### config.mk
export PLATFORM = asap7
export DESIGN_NAME = product_byte_serializer
export DESIGN_NICKNAME = d
export VERILOG_FILES = /design/src/rtl/product_byte_serializer.sv
export SDC_FILE = /design/constraint.sdc
export NUM_CORES = 1
export LEC_CHECK = 0
export BUFFER_PORTS_ARGS = -buffer_cell BUFx2_ASAP7_75t_R
export CAP_MARGIN = 10
export CORE_ASPECT_RATIO = 0.6
export CORE_MARGIN = 0.75
export CORE_UTILIZATION = 60
export CORNER = BC
export CTS_CLUSTER_SIZE = 14
export DETAILED_ROUTE_END_ITERATION = 10
export HOLD_SLACK_MARGIN = 6.0
export PLACE_DENSITY = 0.82
export SKIP_LAST_GASP = 1
export SYNTH_ARGS = -nofsm -noshare
export SYNTH_HDL_FRONTEND = slang
export SYNTH_SLANG_ARGS = --single-unit
export TNS_END_PERCENT = 100
### constraint.sdc
# times in ps, capacitances in fF
create_clock -name clk -period 235 [get_ports clk]
set_input_delay 11.75 -clock clk [delete_from_list [all_inputs] [get_ports clk]]
set_output_delay 11.75 -clock clk [all_outputs]
set_load 5 [all_outputs]
### src/rtl/product_byte_serializer.sv
`default_nettype none
// ============================================================================
//  Module   : product_byte_serializer
//  Purpose  : Buffers finished 16-bit multiplier products in a small FIFO and
//             streams each one out as bytes over a valid/ready byte channel.
//             This decouples multiplier throughput from a slow or stalling
//             byte consumer.
//  Revision : 1.0  initial release
// ----------------------------------------------------------------------------
//  Ports
//    clk        in   1                 rising-edge clock
//    rst_n      in   1                 asynchronous active-low reset
//    flush      in   1                 synchronous clear of FIFO and serializer
//    in_data    in   DATA_W            product word from the multiplier
//    in_valid   in   1                 in_data valid
//    in_ready   out  1                 FIFO can accept a word (level < DEPTH)
//    out_byte   out  8                 current output byte (registered)
//    out_valid  out  1                 out_byte valid (registered)
//    out_ready  in   1                 consumer accepts out_byte
//    level      out  $clog2(DEPTH)+1   words held in the FIFO, excluding the
//                                      word currently being serialized
//  Build option
//    PBS_XOR_TAG_EN : when defined, each word is followed by a third byte
//                     holding hi ^ lo. Undefined: two bytes per word.
// ============================================================================
module product_byte_serializer #(
  parameter int DATA_W    = 16,
  parameter int DEPTH     = 4,
  parameter int LSB_FIRST = 1
) (
  input  logic                     clk,
  input  logic                     rst_n,
  input  logic                     flush,
  input  logic [DATA_W-1:0]        in_data,
  input  logic                     in_valid,
  output logic                     in_ready,
  output logic [7:0]               out_byte,
  output logic                     out_valid,
  input  logic                     out_ready,
  output logic [$clog2(DEPTH):0]   level
);

  localparam int AW = (DEPTH > 1) ? $clog2(DEPTH) : 1;
  localparam int LW = $clog2(DEPTH) + 1;
  localparam logic [LW-1:0] FULL_LEVEL = LW'(DEPTH);

  typedef enum logic [1:0] {
    ST_IDLE  = 2'd0,
    ST_BYTE0 = 2'd1,
    ST_BYTE1 = 2'd2
`ifdef PBS_XOR_TAG_EN
    , ST_TAG = 2'd3
`endif
  } state_t;

  // --------------------------------------------------------------------------
  // FIFO storage and bookkeeping
  // --------------------------------------------------------------------------
  logic [DATA_W-1:0] mem [DEPTH];
  logic [AW-1:0]     wr_ptr;
  logic [AW-1:0]     rd_ptr;
  logic [DATA_W-1:0] head;
  logic              push;
  logic              pop;

  // Ready depends on level only, so a full FIFO refuses a word even when a
  // pop happens in the same cycle.
  assign in_ready = (level < FULL_LEVEL);
  assign push     = in_valid && in_ready && !flush;
  assign head     = mem[rd_ptr];

  always_ff @(posedge clk) begin
    if (push) begin
      mem[wr_ptr] <= in_data;
    end
  end

  always_ff @(posedge clk or negedge rst_n) begin
    if (!rst_n) begin
      wr_ptr <= '0;
      rd_ptr <= '0;
      level  <= '0;
    end else if (flush) begin
      wr_ptr <= '0;
      rd_ptr <= '0;
      level  <= '0;
    end else begin
      if (push) wr_ptr <= wr_ptr + AW'(1);
      if (pop)  rd_ptr <= rd_ptr + AW'(1);
      if (push && !pop)      level <= level + LW'(1);
      else if (pop && !push) level <= level - LW'(1);
    end
  end

  // --------------------------------------------------------------------------
  // Serializer
  // --------------------------------------------------------------------------
  state_t            state, state_d;
  logic [DATA_W-1:0] shreg;
  logic [7:0]        out_byte_d;
  logic              out_valid_d;

  function automatic logic [7:0] first_of(input logic [DATA_W-1:0] w);
    return (LSB_FIRST != 0) ? w[7:0] : w[15:8];
  endfunction

  function automatic logic [7:0] second_of(input logic [DATA_W-1:0] w);
    return (LSB_FIRST != 0) ? w[15:8] : w[7:0];
  endfunction

  // Next-state logic also computes the next output byte so that out_byte and
  // out_valid come straight from flops; out_ready only steers their D inputs.
  always_comb begin
    state_d    = state;
    out_byte_d = out_byte;
    pop        = 1'b0;
    unique case (state)
      ST_IDLE: begin
        if (level != '0) begin
          pop        = 1'b1;
          state_d    = ST_BYTE0;
          out_byte_d = first_of(head);
        end
      end
      ST_BYTE0: begin
        if (out_ready) begin
          state_d    = ST_BYTE1;
          out_byte_d = second_of(shreg);
        end
      end
`ifdef PBS_XOR_TAG_EN
      ST_BYTE1: begin
        if (out_ready) begin
          state_d    = ST_TAG;
          out_byte_d = shreg[15:8] ^ shreg[7:0];
        end
      end
      ST_TAG: begin
`else
      ST_BYTE1: begin
`endif
        // Last byte of the word: chain straight into the next word when one
        // is waiting so a continuous stream has no idle bubble.
        if (out_ready) begin
          if (level != '0) begin
            pop        = 1'b1;
            state_d    = ST_BYTE0;
            out_byte_d = first_of(head);
          end else begin
            state_d    = ST_IDLE;
            out_byte_d = 8'h00;
          end
        end
      end
      default: begin
        state_d    = ST_IDLE;
        out_byte_d = 8'h00;
      end
    endcase
    if (flush) begin
      pop        = 1'b0;
      state_d    = ST_IDLE;
      out_byte_d = 8'h00;
    end
    out_valid_d = (state_d != ST_IDLE);
  end

  always_ff @(posedge clk or negedge rst_n) begin
    if (!rst_n) begin
      state     <= ST_IDLE;
      shreg     <= '0;
      out_byte  <= 8'h00;
      out_valid <= 1'b0;
    end else begin
      state     <= state_d;
      out_byte  <= out_byte_d;
      out_valid <= out_valid_d;
      if (pop) shreg <= head;
    end
  end

endmodule
`default_nettype wire

# Word-level counts from Yosys, hierarchy flattened
# Memories as Yosys holds them, arrays and structs flattened.
# Index checks and enable logic that the tools add are counted.
totals:
  regBits: 34
  latchBits: 0
  mem_bits_rw: 64
  rom_bits: 0
  n_memories: 1
classes:
  n_addsub: 4
  multipliers: 0
  div_mod_pow: 0
  order_cmp: 1
  eq_ne: 5
  shifts: 0
  mux: 25
  n_bitwise: 0
  n_reduce_logical: 14
mem_list:
  columns: ["memory", "words", "word_bits", "rd", "rd_clocked_by_memory_dff", "write_ports", "line_no", "rtl"]
  rows:
  - ["mem", 4, 16, 1, 0, 1, "59", "logic [DATA_W-1:0] mem [DEPTH];"]
ops:
  columns: ["cell", "count"]
  rows:
  - ["$mux W8", 5]
  - ["$pmux W8 S3", 1]
  - ["$mux W2", 8]
  - ["$mux W3", 3]
  - ["$ne A3 B3 Y1 const B", 3]
  - ["$mux W1", 6]
  - ["$pmux W2 S3", 1]
  - ["$reduce_bool A2 Y1", 3]
  - ["$reduce_bool A3 Y1", 2]
  - ["$add A2 B1 Y2 const B", 2]
  - ["$logic_and A1 B1 Y1", 4]
  - ["$add A3 B1 Y3 const B", 1]
  - ["$logic_not A1 Y1", 3]
  - ["$lt A3 B3 Y1 const B", 1]
  - ["$reduce_and A3 Y1", 1]
  - ["$sub A3 B1 Y3 const B", 1]
  - ["$eq A2 B1 Y1 const B", 1]
  - ["$eq A2 B2 Y1 const B", 1]
  - ["$logic_not A2 Y1", 1]
  - ["$pmux W1 S2", 1]

# Logic depth before layout (Yosys ltp)
# Gate-level depths: netlist of run 1.
logic_depth:
  word_depth: 9
  depth_mapped: 7

# Least setup slack after synthesis of run 1
# No wires, ideal clock.
synth_timing:
  path_type: "register to register"
  start: "reg level[2]"
  end: "reg level[2]"
  setup_ps: 15.4
  t_arrival_ps: 207.3
  t_required_ps: 219.6
  setup_slack_ps: 12.3
  path_stages_with_launch: 8
  n_path_buf: 0
  cell_sequence: "DFFASRHQNx1 > AND3x1 > OR3x1 > AND2x2 > FAx1 > OR4x1 > OA21x2 > AOI21x1"
synth_between:
  elab_chain_cells: 9
  word_cells_on_any_way: 18
synth_rtl:
  columns: ["element", "line_no", "rtl"]
  rows:
  - ["start, declared", "40", "output logic [$clog2(DEPTH):0] level"]
  - ["start signal, assigned", "90", "if (push && !pop) level <= level + LW'(1);"]
  - ["start signal, assigned", "91", "else if (pop && !push) level <= level - LW'(1);"]
  - ["$reduce_bool A3 Y1", "119, 145", null]
  - ["$mux W1", "119, 145", null]
  - ["$mux W1", "144", "if (out_ready) begin"]
  - ["$pmux W1 S2", "117", "unique case (state)"]
  - ["$mux W1", "160", "if (flush) begin"]
  - ["$logic_not A1 Y1", "90", null]
  - ["$logic_and A1 B1 Y1", "90", null]
  - ["$mux W3", "90", null]
  - ["$mux W3", "83", "end else if (flush) begin"]
# Several ways; a longest one is shown, not always the timed one. The select of a mux whose other input is x is not followed.
# A chain may end at the register's enable or synchronous reset.

# Final worst setup path of run 1
# Ends and elaborated chain as after synthesis.

==> results of run 1 <==
layer usage:
| metal | vias up | wire, um |
|---|---|---|
| M7 | - | 0 |
| M2 | 2295 | 451 |
| M1 | 1698 | - |
| M4 | 28 | 105 |
| M5 | 0 | 15 |
| M6 | 0 | 0 |
| M3 | 220 | 487 |
layout by cell type (no fill, tap or decap), types with 3 or more instances in the layout:
master,count
BUFx4,9
INVx1,36
AOI21x1,9
OA21x2,26
AOI211x1,8
OAI21x1,10
BUFx2,108
TIEHIx1,26
AND3x4,3
OR2x2,10
NAND2x1,36
DFFHQNx1,64
BUFx3,3
AND2x2,22
AO21x1,63
DFFASRHQNx1,26
OA211x2,33
XNOR2x2,3
AND3x1,4
NOR2x1,51
layout make-up:
cell class                      instances  area [um2]  area share
Clock buffer                           14        1.65      0.0229
Clock inverter                          2       0.117     0.00162
Inverter                               36        1.59      0.0220
Multi-Input combinational cell        291        29.2       0.405
Sequential cell                        90        28.5       0.396
Tap cell                               56        1.63      0.0226
Tie cell                               26        1.14      0.0158
Timing Repair Buffer                  111        8.28       0.115
sequential cells by signal, indices dropped and copies added, names as in the netlist:
name	cells
mem	64
out_byte	8
shreg	8
level	3
rd_ptr	2
state	2
wr_ptr	2
out_valid	1
metrics by stage:
stage	total power (W)	cell area, um2	hold WS, ps	std cells
CTS	0.00303	72.1	7.66	626
finish	0.00303	72.1	7.82	626
detailed placement	0.00261	65.0	26.9	537
global route	0.00313	72.1	7.24	626
global placement	0.00259	65.0	26.6	537
floorplan	0.00248	62.9	-5.15	468
worst reg2reg max path, delay by kind of cell, from the launching register on:
kind	cells	stage delay, ps
DFF	1	63
buffers and inverters	1	15
and+or+nand+nor	4	81
AOI/OAI and AO/OA	2	28
adders and majority gates	1	28
worst min-delay path by stage:
stage / depth (start not counted) / endpoint / startpoint / slack [ps]
finish: 4 / wr_ptr[0]$_DFFE_PN0P_ / rst_n / 8
global route: 4 / wr_ptr[0]$_DFFE_PN0P_ / rst_n / 7
CTS: 4 / wr_ptr[0]$_DFFE_PN0P_ / rst_n / 8
detailed placement: 1 / wr_ptr[0]$_DFFE_PN0P_ / rst_n / 27
global placement: 1 / wr_ptr[1]$_DFFE_PN0P_ / rst_n / 27
floorplan: 0 / level[0]$_DFFE_PN0P_ / rst_n / -5
report_power, final:
part           switching, W  total [W]  internal [W]
clock network      0.000189   0.000362      0.000173
registers          0.000222    0.00126       0.00104
logic              0.000624    0.00141      0.000789
cells by family after synthesis:
family                     count (synthesis)
AOI/OAI and AO/OA                        149
and+or+nand+nor                          137
xor gates and xnor gates                   4
other                                      1
buffers and inverters                     61
DFF                                       90
adders and majority gates                  1
==> results.txt, run 1 <==
----------------------------------------------------
[Critical path]
  CP Data Arrival Time ... between 200 and 300 ps
  Family with the most delay on the worst path ... simple AND/OR/NAND/NOR gates
  Last element of the critical path ... level[2]$_DFFE_PN0P_
  CP cell instances ... NAND2x2, NOR2x2, AND2x2, FAx1, NAND2x1, OA21x2, AOI21x1, BUFx2
  Register-to-Register Setup Slack ... 8 ps
  Crit path buffers/inverters ... 1
  Worst EP required ... roughly 270 ps
  Worst R2R Path Depth ... 8
  Worst setup EP type ... flop
  Crit start category ... flop
  Peak per-stage delay on the critical path ... between 60 and 70 ps
  Worst R2R Start ... level[2]$_DFFE_PN0P_
  Maximum fanout encountered on the critical timing path ... 7
  Crit Path Class ... flop to flop
  R2R Path End ... level[2]$_DFFE_PN0P_
  Start point of the critical path ... level[2]$_DFFE_PN0P_
  Number of gates on the worst path with buffers counted ... 8
  Crit-path slowest cell ... DFFASRHQNx1

[Power]
  Total power density per cell area ... 42100 mW/mm2
  Leakage ... just over 40 nW
  Maximum vdd ir drop ... 9.23 mV

[Global routing]
  First-pass GRT wire length ... 1730 um
  Most Used Layer, Global Route ... M2
  Global Route M3 Usage ... 0.189
  Via count of the first global-routing pass ... 3824
  Largest net degree at the start of global routing ... 33
  GR Util M2 ... 0.248
  Global-route usage over all layers ... 0.0997
  Grt total ovfl ... 0
  M4 global-route usage ... 0.0320

[Clocking]
  Clk Tree Root Cell ... BUFx4
  Clock latency reported for the late side of the worst-skew pair ... around 48 ps
  Max H-tree Level ... 3
  Hold Buf Count CTS ... 73
  Inserted Clock Buffers ... 9
  CTS tree ... done
  Clock transition time at the flip-flop clock pins of the worst setup and hold paths ... around 19 ps
  CTS sink cnt ... 90
  Post-CTS setup buffers ... 0
  Post-cts repair resize count ... 0
  Clock Path Buffers ... 2

[Logic synthesis]
  Synth top area share ... 0.302
  Prevailing post-synth register cell ... DFFHQNx1
  Ys async rst share ... 0.289
  Post-synthesis xor/xnor area fraction ... 0.0106
  Dominant combinational cell family by area after synthesis ... compound AO/OA/AOI/OAI gates
  Number of synthesized register bits ... 90
  Number of synthesis warnings ... 1
  Leading cell type by number of instances after synthesis ... DFFHQNx1
  Mapped Cells ... ~440
  Sequential element share of the synthesized area ... 0.462
  Complex-gate fraction of the synthesized area ... 0.253
  Synthesized-area fraction occupied by adder cells ... 0.00331
  Post-synthesis area per instance ... roughly 0.14 um2
  Syn Std Cell Area ... 61.8 um2
  Ranking of synthesized cells by area ... DFFHQNx1, DFFASRHQNx1, AO21x1, NOR2x1, OA211x2
  Cell variety after synth ... 32
  Area leader, netlist ... DFFHQNx1
  Leading post-synthesis cells by instance count ... DFFHQNx1, AO21x1, NOR2x1
  Simple-gate share of the synthesized area ... 0.205

[Timing]
  Hold Violations, Final ... 0
  Max frequency ... between 4 and 5 GHz
  Worst clock skew ... between 2 and 3 ps
  Pins over their slew limit ... 0
  Setup violation total in the final timing report ... 0
  Transition at the pin with the smallest max-transition slack ... approximately 87 ps
  Fin crit period ... between 200 and 250 ps
  Unrepaired setup endpoints after global routing ... false
  Final TNS setup ... 0 ps
  Setup ws final ... between 8 and 9 ps
  Remaining max-slew budget at the tightest pin ... 0.729
  Share of the clock period used by the worst path ... 0.964

[Drt]
  Initial detailed-routing violation count ... about 110
  Number of remaining DRC errors ... 0
  Final Routed Wirelength ... ~1100 um
  Average wire length per cell after detail routing ... approximately 1.7 um
  Vias per cell ... a little under 7
  Detailed-route via count ... 4241
  Remaining number of nets flagged by the antenna check after routing ... 0
  Number of detailed-routing iterations run before antenna repair ... 4

[Placed design]
  Pre-CTS setup slack ... about 21 ps
  GP Congestion ... ~0.58
  DP HPWL ... slightly below 700 um
  IO Port Bufs ... 33

[Final layout]
  Total number of nets in the final design ... 587
  Filler cells ... approximately 540
  Area growth from synthesis to layout ... 16.7%
  Total inserted antenna cells ... 0
  Layout cell share with drive strength beyond 1 ... 0.398
  Utilization after layout ... 0.730

[Floorplanning]
  Standard cell core area ... 98.8 um2
  Count of boundary I/O pins ... 34
  Row count ... 28
  Horiz. Die Dim ... 14.6 um
  Die Y ... between 9 and 10 um
  Initial Util ... 0.625
  Area of the die ... ~140 um2

[Run status]
  Run status ... finished clean

[Run]
  Maxcap violations ... 0

[Min path]
  Worst min-delay path category ... primary input to async pin

----------------------------------------------------
(Power assumes the default switching activity.)
==> run 2, diff against run 1 <==
--- a/config.mk
+++ b/config.mk
@@ -7,14 +7,15 @@
 export LEC_CHECK = 0
 export BUFFER_PORTS_ARGS = -buffer_cell BUFx2_ASAP7_75t_R
 export CAP_MARGIN = 10
-export CORE_ASPECT_RATIO = 0.6
+export CELL_PAD_IN_SITES_DETAIL_PLACEMENT = 0
+export CELL_PAD_IN_SITES_GLOBAL_PLACEMENT = 1
 export CORE_MARGIN = 0.75
-export CORE_UTILIZATION = 60
+export CORE_UTILIZATION = 49
 export CORNER = BC
 export CTS_CLUSTER_SIZE = 14
 export DETAILED_ROUTE_END_ITERATION = 10
 export HOLD_SLACK_MARGIN = 6.0
-export PLACE_DENSITY = 0.82
+export PLACE_DENSITY = 0.83
 export SKIP_LAST_GASP = 1
 export SYNTH_ARGS = -nofsm -noshare
 export SYNTH_HDL_FRONTEND = slang
==> run 2 against run 1 <==
Sequential share of layout area decreased by 0.65 points; final area increased by 1.7%; die area increased by 19%; combinational power about the same; worst hold slack got worse by 0.84 ps; via count decreased by 2.7%; total power increased by 0.15%; largest cell class unchanged.
==> results.txt, run 2 (same netlist as run 1, synthesis figures left out) <==
----------------------------------------------------
[Critical path]
  Worst EP required ... about 270 ps
  Crit start category ... flop
  Crit Path Class ... flop to flop
  CP Data Arrival Time ... between 200 and 300 ps
  Peak per-stage delay on the critical path ... between 40 and 50 ps
  Crit-path slowest cell ... DFFASRHQNx1
  Maximum fanout encountered on the critical timing path ... 6
  Worst setup EP type ... flop
  CP cell instances ... BUFx6f, AND3x1, OR3x1, AND2x2, FAx1, OR4x1, OA21x2, AOI21x1, BUFx2

[Floorplanning]
  Die Y ... between 10 and 15 um
  Row count ... 41
  Initial Util ... 0.499
  Horiz. Die Dim ... approximately 13 um
  Area of the die ... around 160 um2
  Count of boundary I/O pins ... 34
  Standard cell core area ... about 120 um2

[Timing]
  Remaining max-slew budget at the tightest pin ... 0.729
  Setup violation total in the final timing report ... 0
  Max frequency ... between 4 and 5 GHz
  Worst clock skew ... ~3.1 ps
  Fin crit period ... ~220 ps
  Transition at the pin with the smallest max-transition slack ... roughly 87 ps
  Pins over their slew limit ... 0
  Final TNS setup ... 0 ps
  Unrepaired setup endpoints after global routing ... false
  Hold Violations, Final ... 0
  Share of the clock period used by the worst path ... 0.946

[Power]
  Switching pwr ... slightly above 0.001 W
  Switching Fraction ... 0.339
  Share of power burned in registers ... 0.409
  Total power density per cell area ... just over 40000 mW/mm2
  Clock network fraction of design power ... 0.119
  Combinational group share of total power ... 0.471
  Internal Pwr Total ... roughly 0.002 W
  Leakage ... slightly above 40 nW
  Maximum vdd ir drop ... 17.4 mV

[Drt]
  Number of remaining DRC errors ... 0
  Initial detailed-routing violation count ... around 70
  Average wire length per cell after detail routing ... between 1.5 and 2 um
  Detailed-route via count ... roughly 4.1k
  Vias per cell ... about 6.3
  Final Routed Wirelength ... 1070 um
  Remaining number of nets flagged by the antenna check after routing ... 0
  Number of detailed-routing iterations run before antenna repair ... 2

[Clocking]
  Clk Tree Root Cell ... BUFx4
  Clock transition time at the flip-flop clock pins of the worst setup and hold paths ... ~19 ps
  Inserted Clock Buffers ... 9
  CTS sink cnt ... 90
  Post-cts repair resize count ... 0
  CTS tree ... done
  Max H-tree Level ... 3
  Clock Path Buffers ... 2
  Clock latency reported for the late side of the worst-skew pair ... 47 ps

[Global routing]
  First-pass GRT wire length ... 1820 um
  GR Util M2 ... 0.200
  Via count of the first global-routing pass ... just over 4k
  M4 global-route usage ... 0.0209
  Global Route M3 Usage ... 0.177
  Global-route usage over all layers ... 0.0863
  Grt total ovfl ... 0
  Largest net degree at the start of global routing ... 33
  Most Used Layer, Global Route ... M2

[Placed design]
  GP Congestion ... 0.553
  Post-placement cell area ... approximately 66 um2
  IO Port Bufs ... 33
  DP HPWL ... 689 um

[Final layout]
  Most frequent standard cell in the layout excluding fill and tap cells ... BUFx2
  Largest register by flop count ... mem
  Non-Filler Cell Area, Final ... 73.3 um2
  Layout cell share with drive strength beyond 1 ... 0.404
  Total inserted antenna cells ... 0
  Registers with the most flip-flops ... mem: 64 flops, out_byte: 8 flops, shreg: 8 flops
  Highest-count cells in the layout ignoring fill and taps ... BUFx2, DFFHQNx1, AO21x1, NOR2x1, NAND2x1
  Number of flip-flops in the largest register ... between 60 and 70
  Total number of nets in the final design ... ~600
  Area growth from synthesis to layout ... 18.7%

[Run status]
  Run status ... finished clean

[Run]
  Maxcap violations ... 0

[Min path]
  Worst min-delay path category ... primary input to async pin

----------------------------------------------------
run 2: changes by cell type in the layout (fill, tap and decap cells not counted):
cell,change
BUFx2,-1
INVx1,-1
BUFx6f,+1
BUFx12,-2
BUFx4,+1
BUFx3,+3
BUFx8,+3
run 2: layout make-up:
class | count | area [um2]
fill | 672 | 50.4
multi-input combinational | 291 | 29.2
sequential | 90 | 28.5
timing repair buffer | 115 | 8.69
tap | 82 | 2.39
clock buffer | 15 | 1.74
inverter | 36 | 1.59
tie | 26 | 1.14
clock inverter | 1 | 0.0729
run 2: repair_timing:
item	CTS	global route
hold buffers	73	0
endpoints found under the hold margin	103	0
setup endpoints to repair	0	1
setup buffers	0	1
run 2: critical path, delay by kind of cell (launching register included):
| kind | cells | cell delay [ps] |
|---|---|---|
| AOI/OAI and AO/OA | 2 | 22 |
| adders and majority gates | 1 | 22 |
| buffers and inverters | 2 | 32 |
| DFF | 1 | 45 |
| and+or+nand+nor | 4 | 90 |
run 2: final timing paths:
kind / from / endpoint / slack (ps) / cells after the start
worst max-delay path: level[2]$_DFFE_PN0P_ / level[2]$_DFFE_PN0P_ / 13 / 9
worst min-delay path: rst_n / level[0]$_DFFE_PN0P_ / 7 / 4
worst max register to register: level[2]$_DFFE_PN0P_ / level[2]$_DFFE_PN0P_ / 13 / 9
worst min register to register: shreg[8]$_DFFE_PN0P_ / shreg[8]$_DFFE_PN0P_ / 40 / 1
max in group asynchronous: rst_n / shreg[10]$_DFFE_PN0P_ / 205 / 4
min in group clk: flush / rd_ptr[1]$_DFFE_PN0P_ / 11 / 4
run 2: per-layer routing:
layer | routed length, um | vias to the layer above
M6 | 0 | 0
M1 | - | 1704
M7 | 0 | -
M3 | 528 | 141
M2 | 453 | 2258
M4 | 63 | 25
M5 | 22 | 0
run 2: through the flow:
step	total power, W	hold WS (ps)	utilization	worst slack, ps	instances
floorplan	0.00248	-5.15	-	12.3	468
global placement	0.00259	25.9	0.534	24.1	566
detailed placement	0.00261	26.5	0.534	19.7	566
CTS	0.00304	7.98	0.591	4.68	655
global route	0.00315	8.96	0.592	5.36	656
finish	0.00304	6.98	0.592	12.7	656
run 2: power by group through the flow:
stage	registers [W]	clock network, W	logic [W]
2_1_floorplan	0.00126	0	0.00122
3_3_place_gp	0.00127	0	0.00132
3_5_place_dp	0.00127	0	0.00133
4_1_cts	0.00125	0.000369	0.00142
5_1_grt	0.00126	0.000385	0.00150
6_report	0.00124	0.000363	0.00143
==> run 3, diff against run 2 <==
--- a/config.mk
+++ b/config.mk
@@ -15,7 +15,8 @@
 export CTS_CLUSTER_SIZE = 14
 export DETAILED_ROUTE_END_ITERATION = 10
 export HOLD_SLACK_MARGIN = 6.0
-export PLACE_DENSITY = 0.83
+export PLACE_DENSITY_LB_ADDON = 0.1
+export RECOVER_POWER = 25
 export SKIP_LAST_GASP = 1
 export SYNTH_ARGS = -nofsm -noshare
 export SYNTH_HDL_FRONTEND = slang
==> run 3 against run 2 <==
Critical path depth is 2 lower; final area is 0.36% lower; sequential power hardly changed; highest routed layer unchanged.
==> results.txt, run 3 (same netlist as run 1, synthesis figures left out) <==
----------------------------------------------------
[Critical path]
  Maximum fanout encountered on the critical timing path ... 6
  R2R Path End ... level[2]$_DFFE_PN0P_
  Worst setup EP type ... flop
  Worst R2R Start ... level[2]$_DFFE_PN0P_
  Worst R2R Path Depth ... 7
  Crit start category ... flop
  CP Data Arrival Time ... roughly 250 ps
  Start point of the critical path ... level[2]$_DFFE_PN0P_
  Worst EP required ... ~270 ps
  Last element of the critical path ... level[2]$_DFFE_PN0P_
  Crit Path Class ... flop to flop
  Register-to-Register Setup Slack ... roughly 19 ps

[Final layout]
  Layout cell share with drive strength beyond 1 ... 0.405
  Most frequent standard cell in the layout excluding fill and tap cells ... BUFx2
  Post-Layout Cell Count ... roughly 660
  Highest-count cells in the layout ignoring fill and taps ... BUFx2, DFFHQNx1, AO21x1, NOR2x1, NAND2x1
  Registers with the most flip-flops ... mem: 64 flops, out_byte: 8 flops, shreg: 8 flops
  Number of flip-flops in the largest register ... 64
  Largest register by flop count ... mem
  Area growth from synthesis to layout ... 18.3%
  Utilization after layout ... 0.590
  Total number of nets in the final design ... between 500 and 600
  Total inserted antenna cells ... 0
  Filler cells ... between 600 and 700

[Clocking]
  Post-cts repair resize count ... 0
  Clock latency reported for the late side of the worst-skew pair ... between 40 and 50 ps
  Clock Path Buffers ... 2
  CTS sink cnt ... 90
  Inserted Clock Buffers ... 9
  Max H-tree Level ... 3
  CTS tree ... done
  Clock transition time at the flip-flop clock pins of the worst setup and hold paths ... roughly 19 ps
  Clk Tree Root Cell ... BUFx4

[Drt]
  Average wire length per cell after detail routing ... around 1.6 um
  Vias per cell ... 6.35
  Final Routed Wirelength ... between 1000 and 1500 um
  M4 WL ... 58 um
  Wire length on M2 ... ~470 um
  Remaining number of nets flagged by the antenna check after routing ... 0
  Initial detailed-routing violation count ... between 60 and 70
  Detailed-route via count ... 4170
  Detail Route M3 WL ... ~530 um
  Number of remaining DRC errors ... 0
  Number of detailed-routing iterations run before antenna repair ... 3

[Placed design]
  GP Congestion ... ~0.55
  IO Port Bufs ... 33
  DP HPWL ... between 600 and 700 um
  Number of instances in the placed design ... roughly 570

[Power]
  Total power density per cell area ... slightly above 40000 mW/mm2
  Maximum vdd ir drop ... ~18 mV
  Leakage ... roughly 41 nW

[Timing]
  Setup violation total in the final timing report ... 0
  Hold Violations, Final ... 0
  Remaining max-slew budget at the tightest pin ... 0.724
  Final TNS setup ... 0 ps
  Max frequency ... approximately 4.6 GHz
  Unrepaired setup endpoints after global routing ... false
  Pins over their slew limit ... 0
  Share of the clock period used by the worst path ... 0.920
  Worst clock skew ... around 3 ps
  Transition at the pin with the smallest max-transition slack ... just under 90 ps
  Fin crit period ... approximately 220 ps

[Run status]
  Run status ... finished clean

[Floorplanning]
  Count of boundary I/O pins ... 34
  Row count ... just over 40
  Horiz. Die Dim ... 12.7 um
  Initial Util ... 0.499
  Area of the die ... 162 um2
  Die Y ... 12.7 um
  Standard cell core area ... approximately 120 um2

[Min path]
  Worst min-delay path category ... primary input to async pin

[Global routing]
  Global-route usage over all layers ... 0.0862
  Via count of the first global-routing pass ... 3849
  First-pass GRT wire length ... ~1800 um
  Grt total ovfl ... 0
  Largest net degree at the start of global routing ... 33

[Run]
  Maxcap violations ... 0

----------------------------------------------------
## run 3: cell count changes in the layout (fill, tap and decap cells not counted)
cell    delta
BUFx2      +2
BUFx3      +4
BUFx4      -1
BUFx6f     -3
BUFx4f     -1
INVx3      +1
BUFx8      -1
## run 3: worst min-delay path by stage
stage / cells after the start / to / start / slack [ps]
floorplan: 0 / level[0]$_DFFE_PN0P_ / rst_n / -5
global placement: 1 / state[1]$_DFF_PN0_ / rst_n / 27
detailed placement: 1 / state[1]$_DFF_PN0_ / rst_n / 27
CTS: 5 / wr_ptr[0]$_DFFE_PN0P_ / in_valid / 6
global route: 5 / wr_ptr[0]$_DFFE_PN0P_ / in_valid / 7
finish: 4 / state[1]$_DFF_PN0_ / rst_n / 7
## run 3: through the flow
step                      hold WS (ps)  instance area, um2  worst slack, ps  power [W]
after global routing              7.48                73.0             15.7    0.00310
after floorplan                  -5.15                62.9             12.3    0.00248
after detailed placement          27.4                66.1             21.3    0.00260
after global placement            26.6                66.1             23.6    0.00259
after CTS                         6.20                73.0             19.7    0.00300
final                             7.41                73.0             18.7    0.00299
## run 3: worst max-delay path, stage by stage, from the launching register on
cell and delay, ps:
DFFASRHQNx1 62, AND3x1 24, OR3x1 22, AND2x2 19, FAx1 23, OR4x1 31, OA21x2 14, AOI21x1 8
## run 3: area by class of cell
cell class                 count  area [um2]  area share
timing repair buffer         117        8.68       0.119
clock buffer                  13        1.41      0.0194
multi-input combinational    291        29.2       0.399
sequential                    90        28.5       0.390
tie                           26        1.14      0.0156
inverter                      36        1.59      0.0218
tap                           82        2.39      0.0327
clock inverter                 2       0.146     0.00200
## run 3: per-layer routing
layer,share of wire,GRT usage
M7,0,0
M3,0.49,0.170
M4,0.054,0.0194
M6,0,0
M5,0.021,0.0280
M2,0.43,0.205
## run 3: power breakdown
| part | internal, W | switching (W) | leakage (nW) |
|---|---|---|---|
| Clock | 0.000145 | 0.000188 | 1.17 |
| Combinational | 0.000787 | 0.000628 | 27.3 |
| Sequential | 0.00104 | 0.000208 | 12.3 |
## run 3: what timing repair did
item	in CTS	in global routing
hold buffers	74	0
setup buffers	0	0
hold endpoints to repair	103	0
